This design was run with modified .lib files in place of the original ASAP7 PDK's. Gate delays, capacitances and power were changed (see the excerpt below), so these are not the results of the original ASAP7. The PDK's .lef, .gds and wire RC files are unchanged.

===== src/rtl/ifq_pkg.sv =====
// Shared types and constants for the instruction-fetch queue (ifetch_queue and ifq_fifo).
package ifq_pkg;

    typedef enum logic [1:0] {
        IDLE = 2'd0,
        WAIT = 2'd1,
        DROP = 2'd2
    } ifq_state_e;

    localparam logic [31:0] PC_STEP          = 32'd4;
    localparam logic [31:0] DEFAULT_RESET_PC = 32'h0000_0000;

    typedef struct packed {
        logic [31:0] ins;
        logic [31:0] pc4;
    } ifq_entry_t;

endpackage


===== src/rtl/ifq_fifo.sv =====
// DEPTH-entry FIFO of fetched {instruction, PC+4} pairs; clear wins over push and pop.
module ifq_fifo
    import ifq_pkg::*;
#(
    parameter int unsigned DEPTH = 4,
    parameter int          CW    = $clog2(DEPTH) + 1
) (
    input  logic          clk,
    input  logic          rst,
    input  logic          push_i,
    input  logic          pop_i,
    input  logic          clear_i,
    input  ifq_entry_t    din_i,
    output ifq_entry_t    head_o,
    output logic [CW-1:0] count_o,
    output logic          empty_o
);
    localparam int AW = $clog2(DEPTH);

    ifq_entry_t    mem_q [DEPTH];
    logic [AW-1:0] wr_q;
    logic [AW-1:0] rd_q;
    logic [CW-1:0] cnt_q;

    // DEPTH is a power of two, so pointers wrap by plain overflow.
    always_ff @(posedge clk or posedge rst) begin
        if (rst) begin
            wr_q  <= '0;
            rd_q  <= '0;
            cnt_q <= '0;
        end else if (clear_i) begin
            wr_q  <= '0;
            rd_q  <= '0;
            cnt_q <= '0;
        end else begin
            if (push_i) wr_q <= wr_q + AW'(1);
            if (pop_i)  rd_q <= rd_q + AW'(1);
            case ({push_i, pop_i})
                2'b10:   cnt_q <= cnt_q + CW'(1);
                2'b01:   cnt_q <= cnt_q - CW'(1);
                default: cnt_q <= cnt_q;
            endcase
        end
    end

    always_ff @(posedge clk) begin
        if (push_i && !clear_i) mem_q[wr_q] <= din_i;
    end

    assign head_o  = mem_q[rd_q];
    assign count_o = cnt_q;
    assign empty_o = (cnt_q == '0);

endmodule


===== src/rtl/ifetch_queue.sv =====
// Instruction-fetch front end: owns fetch PC, talks req/ack to imem, queues words for IF/ID.
// Optional macro IFQ_BYPASS_EN: an ack into an empty queue is presented in the same cycle.
module ifetch_queue
    import ifq_pkg::*;
#(
    parameter int unsigned DEPTH    = 4,
    parameter logic [31:0] RESET_PC = DEFAULT_RESET_PC
) (
    input  logic        CLK,
    input  logic        RST,
    input  logic        redirect_en,
    input  logic [31:0] redirect_pc,
    output logic        imem_req,
    output logic [31:0] imem_addr,
    input  logic        imem_ack,
    input  logic [31:0] imem_rdata,
    output logic        ifq_valid,
    input  logic        ifq_ready,
    output logic [31:0] ifq_ins,
    output logic [31:0] ifq_pc4,
    output ifq_state_e  dbg_state_o
);
    localparam int CW = $clog2(DEPTH) + 1;

    ifq_state_e    state_q, state_d;
    logic [31:0]   fetch_pc_q, fetch_pc_d;
    logic [31:0]   addr_q, addr_d;
    logic          req_d;
    logic [31:0]   addr_out_d;
    logic          take_d;
    logic [31:0]   ret_pc4;
    ifq_entry_t    ret_entry;
    ifq_entry_t    fifo_head;
    ifq_entry_t    head_mux;
    logic [CW-1:0] fifo_count;
    logic          fifo_empty;
    logic          fifo_push;
    logic          fifo_pop;
    logic          bypass;

    assign ret_pc4   = addr_q + PC_STEP;
    assign ret_entry = '{ins: imem_rdata, pc4: ret_pc4};

    always_ff @(posedge CLK or posedge RST) begin
        if (RST) begin
            state_q    <= IDLE;
            fetch_pc_q <= RESET_PC;
            addr_q     <= RESET_PC;
        end else begin
            state_q    <= state_d;
            fetch_pc_q <= fetch_pc_d;
            addr_q     <= addr_d;
        end
    end

    // take_d marks a returned word that belongs to the current fetch stream.
    always_comb begin
        state_d    = state_q;
        fetch_pc_d = fetch_pc_q;
        addr_d     = addr_q;
        req_d      = 1'b0;
        addr_out_d = fetch_pc_q;
        take_d     = 1'b0;
        case (state_q)
            IDLE: begin
                if (redirect_en) begin
                    fetch_pc_d = redirect_pc;
                end else if (fifo_count < CW'(DEPTH)) begin
                    req_d   = 1'b1;
                    addr_d  = fetch_pc_q;
                    state_d = WAIT;
                end
            end
            WAIT: begin
                req_d      = 1'b1;
                addr_out_d = addr_q;
                if (redirect_en) begin
                    fetch_pc_d = redirect_pc;
                    state_d    = imem_ack ? IDLE : DROP;
                end else if (imem_ack) begin
                    take_d     = 1'b1;
                    fetch_pc_d = ret_pc4;
                    state_d    = IDLE;
                end
            end
            DROP: begin
                req_d      = 1'b1;
                addr_out_d = addr_q;
                if (redirect_en) fetch_pc_d = redirect_pc;
                if (imem_ack)    state_d    = IDLE;
            end
            default: state_d = IDLE;
        endcase
    end

`ifdef IFQ_BYPASS_EN
    assign bypass = take_d && fifo_empty;
`else
    assign bypass = 1'b0;
`endif

    // Toward IF/ID: a head transfers on any cycle where ifq_valid && ifq_ready, and a
    // redirect in the same cycle cancels that transfer along with everything queued.
    assign fifo_pop  = ifq_ready && !fifo_empty && !redirect_en;
    assign fifo_push = take_d && !(bypass && ifq_ready);
    assign head_mux  = bypass ? ret_entry : fifo_head;

    ifq_fifo #(
        .DEPTH (DEPTH),
        .CW    (CW)
    ) u_fifo (
        .clk     (CLK),
        .rst     (RST),
        .push_i  (fifo_push),
        .pop_i   (fifo_pop),
        .clear_i (redirect_en),
        .din_i   (ret_entry),
        .head_o  (fifo_head),
        .count_o (fifo_count),
        .empty_o (fifo_empty)
    );

    // Reset must pull the request down at once, not at the next edge.
    assign imem_req    = req_d && !RST;
    assign imem_addr   = addr_out_d;
    assign ifq_valid   = !fifo_empty || bypass;
    assign ifq_ins     = ifq_valid ? head_mux.ins : 32'h0;
    assign ifq_pc4     = ifq_valid ? head_mux.pc4 : 32'h0;
    assign dbg_state_o = state_q;

endmodule


===== config.mk =====
export PLATFORM = asap7
export DESIGN_NAME = ifetch_queue
export DESIGN_NICKNAME = d
export VERILOG_FILES = /design/src/rtl/ifq_pkg.sv /design/src/rtl/ifq_fifo.sv /design/src/rtl/ifetch_queue.sv
export SDC_FILE = /design/constraint.sdc
export NUM_CORES = 1
export LEC_CHECK = 0
export ABC_CLOCK_PERIOD_IN_PS = 1490
export BUFFER_PORTS_ARGS = -buffer_cell BUFx2_ASAP7_75t_R
export CORE_MARGIN = 3
export CORE_UTILIZATION = 60
export CORNER = TC
export CTS_BUF_LIST = BUFx8_ASAP7_75t_R
export DETAILED_ROUTE_END_ITERATION = 8
export PLACE_DENSITY = 0.93
export SYNTH_ARGS = -nofsm -noshare
export SYNTH_HDL_FRONTEND = slang
export SYNTH_SLANG_ARGS = --single-unit
export TC_NLDM_LIB_FILES = /design/modified/asap7sc7p5t_AO_RVT_TT_nldm_211120.lib /design/modified/asap7sc7p5t_INVBUF_RVT_TT_nldm_220122.lib /design/modified/asap7sc7p5t_OA_RVT_TT_nldm_211120.lib /design/modified/asap7sc7p5t_SIMPLE_RVT_TT_nldm_211120.lib /design/modified/asap7sc7p5t_SEQ_RVT_TT_nldm_220123.lib

===== constraint.sdc =====
# times in ps, capacitances in fF
create_clock -name CLK -period 1490 [get_ports CLK]
set_clock_uncertainty 20 [all_clocks]
set_input_delay 298 -clock CLK [delete_from_list [all_inputs] [get_ports CLK]]
set_output_delay 298 -clock CLK [all_outputs]
set_load 3 [all_outputs]

===== asap7_excerpts/config.mk =====
# Excerpt of asap7/config.mk
# A value set with ?= is a default, which the design's own settings replace.
export DONT_USE_CELLS          = *x1p*_ASAP7* *xp*_ASAP7*
export DONT_USE_CELLS          += SDF* ICG*
export PLACE_DENSITY ?= 0.60
export MIN_ROUTING_LAYER       ?= M2
export MIN_CLK_ROUTING_LAYER   ?= M4
export MAX_ROUTING_LAYER       ?= M7

===== asap7_excerpts/tech.lef =====
# Excerpt of asap7/lef/asap7_tech_1x_201209.lef
LAYER M1
  TYPE ROUTING ;
  DIRECTION VERTICAL ;
  PITCH 0.036 ;
  WIDTH 0.018 ;
END M1
LAYER M2
  TYPE ROUTING ;
  DIRECTION HORIZONTAL ;
  WIDTH 0.018 ;
  PITCH 0.045 0.036 ;
END M2
LAYER M3
  TYPE ROUTING ;
  DIRECTION VERTICAL ;
  PITCH 0.036 ;
  WIDTH 0.018 ;
END M3
LAYER M4
  TYPE ROUTING ;
  DIRECTION HORIZONTAL ;
  PITCH 0.048 ;
  WIDTH 0.024 ;
END M4
LAYER M5
  TYPE ROUTING ;
  DIRECTION VERTICAL ;
  PITCH 0.048 ;
  WIDTH 0.024 ;
END M5
LAYER M6
  TYPE ROUTING ;
  DIRECTION HORIZONTAL ;
  PITCH 0.064 ;
  WIDTH 0.032 ;
END M6
LAYER M7
  TYPE ROUTING ;
  DIRECTION VERTICAL ;
  PITCH 0.064 ;
  WIDTH 0.032 ;
  TYPE ROUTING ;
  DIRECTION VERTICAL ;
END M7
# Excerpt of asap7/lef/asap7sc7p5t_28_R_1x_220121a.lef
SITE asap7sc7p5t
  CLASS CORE ;
  SIZE 0.054 BY 0.270 ;
END asap7sc7p5t

===== asap7_excerpts/setRC.tcl =====
# Excerpt of asap7/setRC.tcl
# kohm/um and fF/um, for estimates until the routed wires are extracted.
set_layer_rc -layer M2 -resistance 4.62311E-02 -capacitance 1.84542E-01
set_layer_rc -layer M3 -resistance 3.63251E-02 -capacitance 1.53955E-01
set_layer_rc -layer M4 -resistance 2.03083E-02 -capacitance 1.89434E-01
set_layer_rc -layer M5 -resistance 1.93005E-02 -capacitance 1.71593E-01
set_layer_rc -layer M6 -resistance 1.18619E-02 -capacitance 1.76146E-01
set_layer_rc -layer M7 -resistance 1.25311E-02 -capacitance 1.47030E-01
set_wire_rc -signal -resistance 3.23151E-02 -capacitance 1.73323E-01
set_wire_rc -clock -resistance 5.13971E-02 -capacitance 1.44549E-01

===== asap7_excerpts/modified/cells.lib =====
/* modified .lib: these are not the original PDK's values */
/* Excerpt of the modified library that the flow read. Cells: for some kinds of gate, the type with
   the most instances after synthesis. Some cells of the worst setup path after synthesis are
   included. Delay tables are given for some arcs of that path, cut to the rows and columns near its
   slews and loads. Of an arc's conditions, only those that set its delay on the path are kept.
   Further tables are examples, with their first few index points only. All files have the units and
   conditions of the first. Other cells, attributes and tables are omitted. */
/* /design/modified/asap7sc7p5t_AO_RVT_TT_nldm_211120.lib (modified) */
library (asap7sc7p5t_AO_RVT_TT_nldm_211120) {
  delay_model : table_lookup;
  capacitive_load_unit (1,ff);
  leakage_power_unit : "1pW";
  time_unit : "1ps";
  voltage_unit : "1V";
  nom_voltage : 0.7;
  lu_table_template (delay_template_7x7_x1) {
    variable_1 : input_net_transition;
    variable_2 : total_output_net_capacitance;
  }
  power_lut_template (power_template_7x7_x1) {
    variable_1 : input_transition_time;
    variable_2 : total_output_net_capacitance;
  }
  cell (AO21x1_ASAP7_75t_R) {
    area : 0.08748;
    leakage_power () {
      value : 111.626;
    }
    pin (Y) {
      direction : output;
      function : "(A1 * A2) + (B)";
      timing () {
        related_pin : "A1";
        timing_sense : positive_unate;
        timing_type : combinational;
        cell_rise (delay_template_7x7_x1) {
          index_1 ("5, 10");
          index_2 ("0.72, 1.44");
          values ( \
            "14.3042, 17.1118", \
            "15.2547, 18.0609" \
          );
        }
      }
      internal_power () {
        related_pin : "B";
        when : "(!A1 * !A2)";
        rise_power (power_template_7x7_x1) {
          index_1 ("5, 10");
          index_2 ("0.72, 1.44");
          values ( \
            "0.116233, 0.120895", \
            "0.111449, 0.115848" \
          );
        }
      }
    }
    pin (A1) {
      direction : input;
      capacitance : 0.556025;
    }
    pin (A2) {
      direction : input;
      capacitance : 0.57002;
    }
    pin (B) {
      direction : input;
      capacitance : 0.570737;
    }
  }
}
/* /design/modified/asap7sc7p5t_INVBUF_RVT_TT_nldm_220122.lib (modified) */
library (asap7sc7p5t_INVBUF_RVT_TT_nldm_211120) {
  lu_table_template (delay_template_7x7_x1) {
    variable_1 : input_net_transition;
    variable_2 : total_output_net_capacitance;
  }
  power_lut_template (power_template_7x7_x1) {
    variable_1 : input_transition_time;
    variable_2 : total_output_net_capacitance;
  }
  cell (BUFx2_ASAP7_75t_R) {
    area : 0.0729;
    leakage_power () {
      value : 206.003;
    }
    pin (Y) {
      direction : output;
      function : "A";
      timing () {
        related_pin : "A";
        timing_sense : positive_unate;
        timing_type : combinational;
        cell_rise (delay_template_7x7_x1) {
          index_1 ("5, 10, 20, 40");
          index_2 ("2.88, 5.76");
          values ( \
            "12.7067, 16.4557", \
            "13.7784, 17.5962", \
            "15.8193, 19.5518", \
            "19.2448, 23.0162" \
          );
        }
      }
      internal_power () {
        related_pin : "A";
        rise_power (power_template_7x7_x1) {
          index_1 ("5, 10, 20");
          index_2 ("1.44, 2.88");
          values ( \
            "0.205076, 0.214883", \
            "0.200775, 0.209767", \
            "0.191822, 0.197563" \
          );
        }
      }
    }
    pin (A) {
      direction : input;
      capacitance : 0.384681;
    }
  }
  cell (INVx1_ASAP7_75t_R) {
    area : 0.04374;
    leakage_power () {
      value : 48.0893;
    }
    pin (Y) {
      direction : output;
      function : "!A";
      timing () {
        related_pin : "A";
        timing_sense : negative_unate;
        timing_type : combinational;
        cell_rise (delay_template_7x7_x1) {
          index_1 ("5, 10");
          index_2 ("23.04, 46.08");
          values ( \
            "95.0852, 185.841", \
            "96.774, 187.526" \
          );
        }
      }
    }
    pin (A) {
      direction : input;
      capacitance : 0.452547;
    }
  }
}
/* /design/modified/asap7sc7p5t_OA_RVT_TT_nldm_211120.lib (modified) */
library (asap7sc7p5t_OA_RVT_TT_nldm_211120) {
  lu_table_template (delay_template_7x7_x1) {
    variable_1 : input_net_transition;
    variable_2 : total_output_net_capacitance;
  }
  cell (OA211x2_ASAP7_75t_R) {
    area : 0.11664;
    leakage_power () {
      value : 144.186;
    }
    pin (Y) {
      direction : output;
      function : "(A1 * B * C) + (A2 * B * C)";
    }
    pin (A1) {
      direction : input;
      capacitance : 0.331903;
    }
    pin (A2) {
      direction : input;
      capacitance : 0.351497;
    }
    pin (B) {
      direction : input;
      capacitance : 0.267792;
    }
    pin (C) {
      direction : input;
      capacitance : 0.275029;
    }
  }
  cell (OA21x2_ASAP7_75t_R) {
    area : 0.10206;
    pin (Y) {
      direction : output;
      function : "(A1 * B) + (A2 * B)";
      timing () {
        related_pin : "B";
        timing_sense : positive_unate;
        timing_type : combinational;
        when : "(A1 * !A2)";
        cell_rise (delay_template_7x7_x1) {
          index_1 ("160, 320");
          index_2 ("1.44, 2.88");
          values ( \
            "42.1559, 45.9926", \
            "52.9481, 57.1822" \
          );
        }
      }
    }
    pin (A1) {
      direction : input;
      capacitance : 0.377185;
    }
    pin (A2) {
      direction : input;
      capacitance : 0.397726;
    }
    pin (B) {
      direction : input;
      capacitance : 0.389405;
    }
  }
}
/* /design/modified/asap7sc7p5t_SIMPLE_RVT_TT_nldm_211120.lib (modified) */
library (asap7sc7p5t_SIMPLE_RVT_TT_nldm_211120) {
  lu_table_template (delay_template_7x7_x1) {
    variable_1 : input_net_transition;
    variable_2 : total_output_net_capacitance;
  }
  cell (AND2x2_ASAP7_75t_R) {
    area : 0.08748;
    leakage_power () {
      value : 122.825;
    }
    pin (Y) {
      direction : output;
      function : "(A * B)";
      timing () {
        related_pin : "A";
        timing_sense : positive_unate;
        timing_type : combinational;
        cell_rise (delay_template_7x7_x1) {
          index_1 ("5, 10, 20");
          index_2 ("1.44, 2.88, 5.76");
          values ( \
            "13.1465, 15.5707, 19.7825", \
            "13.9659, 16.3828, 20.6109", \
            "15.5278, 17.9405, 22.1578" \
          );
        }
      }
    }
    pin (A) {
      direction : input;
      capacitance : 0.425327;
    }
    pin (B) {
      direction : input;
      capacitance : 0.463163;
    }
  }
  cell (NAND2x1_ASAP7_75t_R) {
    area : 0.08748;
    leakage_power () {
      value : 91.2355;
    }
    pin (Y) {
      direction : output;
      function : "(!A) + (!B)";
      timing () {
        related_pin : "A";
        timing_sense : negative_unate;
        timing_type : combinational;
        cell_rise (delay_template_7x7_x1) {
          index_1 ("5, 10");
          index_2 ("0.72, 1.44, 2.88");
          values ( \
            "7.47151, 9.60574, 13.7684", \
            "8.7066, 10.9109, 15.0597" \
          );
        }
      }
    }
    pin (A) {
      direction : input;
      capacitance : 0.752539;
    }
    pin (B) {
      direction : input;
      capacitance : 0.752652;
    }
  }
  cell (NOR2x1_ASAP7_75t_R) {
    area : 0.08748;
    leakage_power () {
      value : 91.0897;
    }
    pin (Y) {
      direction : output;
      function : "(!A * !B)";
      timing () {
        related_pin : "A";
        timing_sense : negative_unate;
        timing_type : combinational;
        cell_rise (delay_template_7x7_x1) {
          index_1 ("5, 10");
          index_2 ("0.72, 1.44, 2.88");
          values ( \
            "6.2674, 8.16202, 11.8945", \
            "7.28277, 9.19235, 12.9442" \
          );
        }
      }
    }
    pin (A) {
      direction : input;
      capacitance : 0.700952;
    }
    pin (B) {
      direction : input;
      capacitance : 0.712026;
    }
  }
  cell (OR3x1_ASAP7_75t_R) {
    area : 0.08748;
    leakage_power () {
      value : 151.143;
    }
    pin (Y) {
      direction : output;
      function : "(A) + (B) + (C)";
      timing () {
        related_pin : "A";
        timing_sense : positive_unate;
        timing_type : combinational;
        cell_rise (delay_template_7x7_x1) {
          index_1 ("5, 10, 20");
          index_2 ("0.72, 1.44, 2.88");
          values ( \
            "10.2446, 12.601, 17.0791", \
            "11.5349, 13.8869, 18.372", \
            "13.7487, 16.1063, 20.5964" \
          );
        }
      }
    }
    pin (A) {
      direction : input;
      capacitance : 0.609254;
    }
    pin (B) {
      direction : input;
      capacitance : 0.569654;
    }
    pin (C) {
      direction : input;
      capacitance : 0.569948;
    }
  }
  cell (TIEHIx1_ASAP7_75t_R) {
    area : 0.04374;
    leakage_power () {
      value : 0.745308;
    }
    pin (H) {
      direction : output;
      function : "1";
    }
  }
  cell (XOR2x2_ASAP7_75t_R) {
    area : 0.16038;
    leakage_power () {
      value : 215.365;
    }
    pin (Y) {
      direction : output;
      function : "(A * !B) + (!A * B)";
      timing () {
        related_pin : "A";
        timing_sense : positive_unate;
        timing_type : combinational;
        when : "!B";
        cell_rise (delay_template_7x7_x1) {
          index_1 ("5, 10");
          index_2 ("1.44, 2.88");
          values ( \
            "14.1104, 16.5034", \
            "14.8493, 17.2407" \
          );
        }
      }
    }
    pin (A) {
      direction : input;
      capacitance : 0.948462;
    }
    pin (B) {
      direction : input;
      capacitance : 1.00119;
    }
  }
}
/* /design/modified/asap7sc7p5t_SEQ_RVT_TT_nldm_220123.lib (modified) */
library (asap7sc7p5t_SEQ_RVT_TT_nldm_220123) {
  lu_table_template (delay_template_7x7) {
    variable_1 : input_net_transition;
    variable_2 : total_output_net_capacitance;
  }
  power_lut_template (passive_power_template_7x1) {
    variable_1 : input_transition_time;
  }
  cell (DFFHQNx1_ASAP7_75t_R) {
    area : 0.2916;
    leakage_power () {
      value : 397.445;
    }
    pin (QN) {
      direction : output;
      function : "IQN";
      timing () {
        related_pin : "CLK";
        timing_sense : non_unate;
        timing_type : rising_edge;
        cell_rise (delay_template_7x7) {
          index_1 ("5, 10");
          index_2 ("0.72, 1.44");
          values ( \
            "42.197, 46.5827", \
            "43.7502, 48.1407" \
          );
        }
      }
    }
    pin (CLK) {
      direction : input;
      capacitance : 0.493725;
      internal_power () {
        when : "(!D * !QN)";
        fall_power (passive_power_template_7x1) {
          index_1 ("5, 10, 20");
          values ( \
            "0.820587, 0.815679, 0.807244" \
          );
        }
      }
    }
    pin (D) {
      direction : input;
      capacitance : 0.581175;
    }
    ff (IQN,IQNN) {
      clocked_on : "CLK";
      next_state : "!D";
    }
  }
}

# results with the modified .lib
# Use of the excerpt's cells after synthesis

Instances and area:

| cell                          | number | area (sq um) |
|---|---|---|
| BUFx2                         | 295    | 21.506 |
| DFFHQNx1                      | 256    | 74.650 |
| AO21x1                        | 229    | 20.033 |
| NAND2x1                       | 209    | 18.283 |
| AND2x2                        | 189    | 16.534 |
| INVx1                         | 149    | 6.517 |
| OA211x2                       | 138    | 16.096 |
| OA21x2                        | 138    | 14.084 |
| NOR2x1                        | 102    | 8.923 |
| OR3x1                         | 35     | 3.062 |
| XOR2x2                        | 16     | 2.566 |
| TIEHIx1                       | 1      | 0.044 |
| types not in the excerpt (19) | 233    | 46.292 |
| all cells                     | 1990   | 248.589 |

# Worst setup path after synthesis, arc by arc

No wires, ideal clock.

Kind: input-to-output
Arrival at the input port: 298.0 ps

Arc by arc:

| cell   | timing arc | edges        | input slew (ps) | output load (fF) | cell delay (ps) |
|---|---|---|---|---|---|
| INVx1  | A to Y     | fall to rise | 0.0             | 56.55            | 225.4 |
| OA21x2 | B to Y     | rise to rise | 493.7           | 0.38             | 61.2 |
| BUFx2  | A to Y     | rise to rise | 17.9            | 3.00             | 15.5 |

Data arrival time: 600.2 ps
Required time: 1172.0 ps
Path slack: 571.8 ps

# results with the modified .lib
==> results.yml <==
cts:
  clockBufferDepth: 3
  htree_levels: 2
  cts_tree: "done"
  insertion_delay_ps: 49
  cts_setup_buffers: 0
  cts_hold_buf: 0
  clock-root-buffer: "BUFx8"
  cts_buffers: 51
  clock_sinks: 329
  cts_resized: 0
  cts.clk_slew.worst_paths_ps: 8
timing:
  setup_violations: 0
  relSlewSlack_pct: 16.8
  finalCriticalPeriod_ps: 814
  finalCritPeriodShare_pct: 54.6
  whs_ps: 26.3
  setup_ws_ps: 676
  finalMaxSlewViolations: 0
  max_freq_mhz: 1230
  setup_tns_ps: 0
  rsz0062_at_grt: "false"
  finalHoldViolCount: 0
  worst-slew-pin-transition_ps: 266
job:
  cap_viol_max_count: 0
grt:
  grt_pass1_vias: 15089
  grt_pass1_wl_mm: 8.04
  grt_overflow: 0
  grt_util_all_layers_pct: 8.69
  grt_max_degree: 185
route:
  dr_wl_m4_um: 799
  firstDrtPassIters: 4
  ant_nets: 0
  vias_per_cell: 7.61
  wl_m2_mm: 1.84
  route.detailed.drc: 0
  drtIter0Drc: 413
  wl_mm: 5.17
  routedWlPerCell_um: 2.38
  top_layer_used: "M5"
  vias: 16563
  wl_m3_mm: 2.39
yosys:
  synthTopCellsByArea: "DFFHQNx1, DFFASRHQNx1, BUFx2, AO21x1, NAND2x1"
  yosysWarnings: 1
  async_flop_share_pct: 22.2
  synth_seq_cells: 329
  synthFlopType: "DFFHQNx1"
  ys_top_cells_by_count: "BUFx2, DFFHQNx1, AO21x1, NAND2x1, AND2x2"
  synth_area_per_cell_um2: 0.125
  synth_top_area_share_pct: 30.0
  synth-seq-area-share_pct: 41.2
  synth_top_area_cell: "DFFHQNx1"
  synth_area_um2: 249
  synth_cell_type_count: 31
  yosysMostFrequentCell: "BUFx2"
  syn_inst: 1990
worst_setup_path:
  start_kind: "primary input"
  cp-end-kind: "primary output"
  reg2reg_depth: 6
  worstReg2RegEnd: "u_fifo.mem_q[3][59]$_DFFE_PP_"
  cp.arrival_ps: 496
  r2r_setup_slack_ps: 1097
  cp.required_ps: 1172
  criticalPathCategory: "primary input to primary output"
  timing.rr.start: "dbg_state_o[0]$_DFFE_PP0P_"
  critPathMaxFanout: 37
floorplan:
  initial_core_util_pct: 61.3
  io_pins: 169
  die_w_um: 26.4
  dieHeight_um: 26.4
  dieArea_um2: 695
  core_um2: 406
  rows: 74
placed_design:
  port_buffers: 168
  gp_congestion: 0.541
  place_hpwl_mm: 3.31
  pre_cts_slack_ps: 681
  dp.cells: 2087
  dpl_cell_area_um2: 247
cells_and_area:
  drive_above_1_share_pct: 36.9
  nets: 2061
  fin_area_um2: 259
  fill_cells: 1880
  areaGrowthSynthToFinish_pct: 4.00
  multi_input_area_um2: 117
  seqCellArea_um2: 102
  final_util_pct: 63.7
  layout.cells.non_filler: 2176
  antenna_cells: 0
power:
  ir_worst_vdd_uv: 1590
  powerDensity_nw_per_um2: 4740
  pwr-share-seq_pct: 46.8
  total_power_mw: 1.23
  sw_frac_of_total_pct: 26.2
  p_clk_share_pct: 20.4
  leakage_nw: 288
  pwr-share-comb_pct: 32.8
  p_switching_mw: 0.321
  p_int_mw: 0.904
worst_hold_path:
  hp-class: "flip-flop to flip-flop"
  min_to: "u_fifo.mem_q[0][1]$_DFFE_PP_"
  hold_start: "u_fifo.mem_q[0][1]$_DFFE_PP_"
  hold_depth: 1
outcome:
  status: "finished, final reports clean"
==> worst max-delay path by stage <==
stage,cells past startpoint,endpoint,slack [ps],startpoint
finish,5,imem_req,676,redirect_en
CTS,5,imem_req,680,redirect_en
detailed placement,5,imem_req,681,redirect_en
floorplan,3,imem_req,572,RST
global placement,5,imem_req,684,redirect_en
global route,5,imem_req,671,redirect_en
==> layer usage <==
metal / vias to the layer above / track usage, %
M5: 0 / 1.61
M4: 156 / 3.86
M6: 0 / 0
M2: 8837 / 20.1
M7: - / 0
M3: 1223 / 16.8
M1: 6347 / -
==> area by class of cell <==
| class | count | share of cell area [%] |
|---|---|---|
| Timing Repair Buffer | 181 | 5.22 |
| Tie cell | 73 | 1.24 |
| Sequential cell | 329 | 39.6 |
| Clock inverter | 33 | 0.660 |
| Tap cell | 148 | 1.67 |
| Inverter | 149 | 2.53 |
| Clock buffer | 56 | 3.79 |
| Multi-Input combinational cell | 1207 | 45.3 |
==> sequential cells by signal, indices dropped and copies added (netlist names) <==
signal          flops
u_fifo.wr_q         2
fetch_pc_q         32
dbg_state_o         2
addr_q             32
u_fifo.mem_q      256
u_fifo.rd_q         2
u_fifo.count_o      3
==> logic make-up after synthesis <==
| family | count (synthesis) | share of synthesized area (%) |
|---|---|---|
| simple gates | 600 | 21.5 |
| compound gates | 580 | 23.8 |
| buf+inv | 453 | 11.7 |
| flops | 329 | 41.2 |
| xor+xnor | 27 | 1.75 |
| other cells | 1 | 0.0176 |
==> power by group through the flow <==
stage | combinational, mW | sequential, mW | clock (mW)
2_1_floorplan | 0.397 | 0.560 | 0
3_3_place_gp | 0.399 | 0.577 | 0
3_5_place_dp | 0.404 | 0.579 | 0
4_1_cts | 0.405 | 0.573 | 0.251
5_1_grt | 0.424 | 0.577 | 0.261
6_report | 0.402 | 0.574 | 0.250
==> worst max-delay path, stage by stage <==
cell    delay (ps)
BUFx2           14
INVx1           26
AND4x1          86
OA21x2          46
BUFx2           15
==> cell usage in the layout (no fill, tap or decap), types with 19 or more instances in the layout <==
cell and instances:
OR4x1 19, AND2x2 189, AO21x1 229, OR3x1 35
DFFHQNx1 256, TIEHIx1 73, BUFx8 56, INVx1 170
NAND2x1 209, OA211x2 138, AOI21x1 64, BUFx2 168
NOR2x1 102, OA21x2 138, DFFASRHQNx1 73
Note: power is estimated with default switching activity, not from simulation.
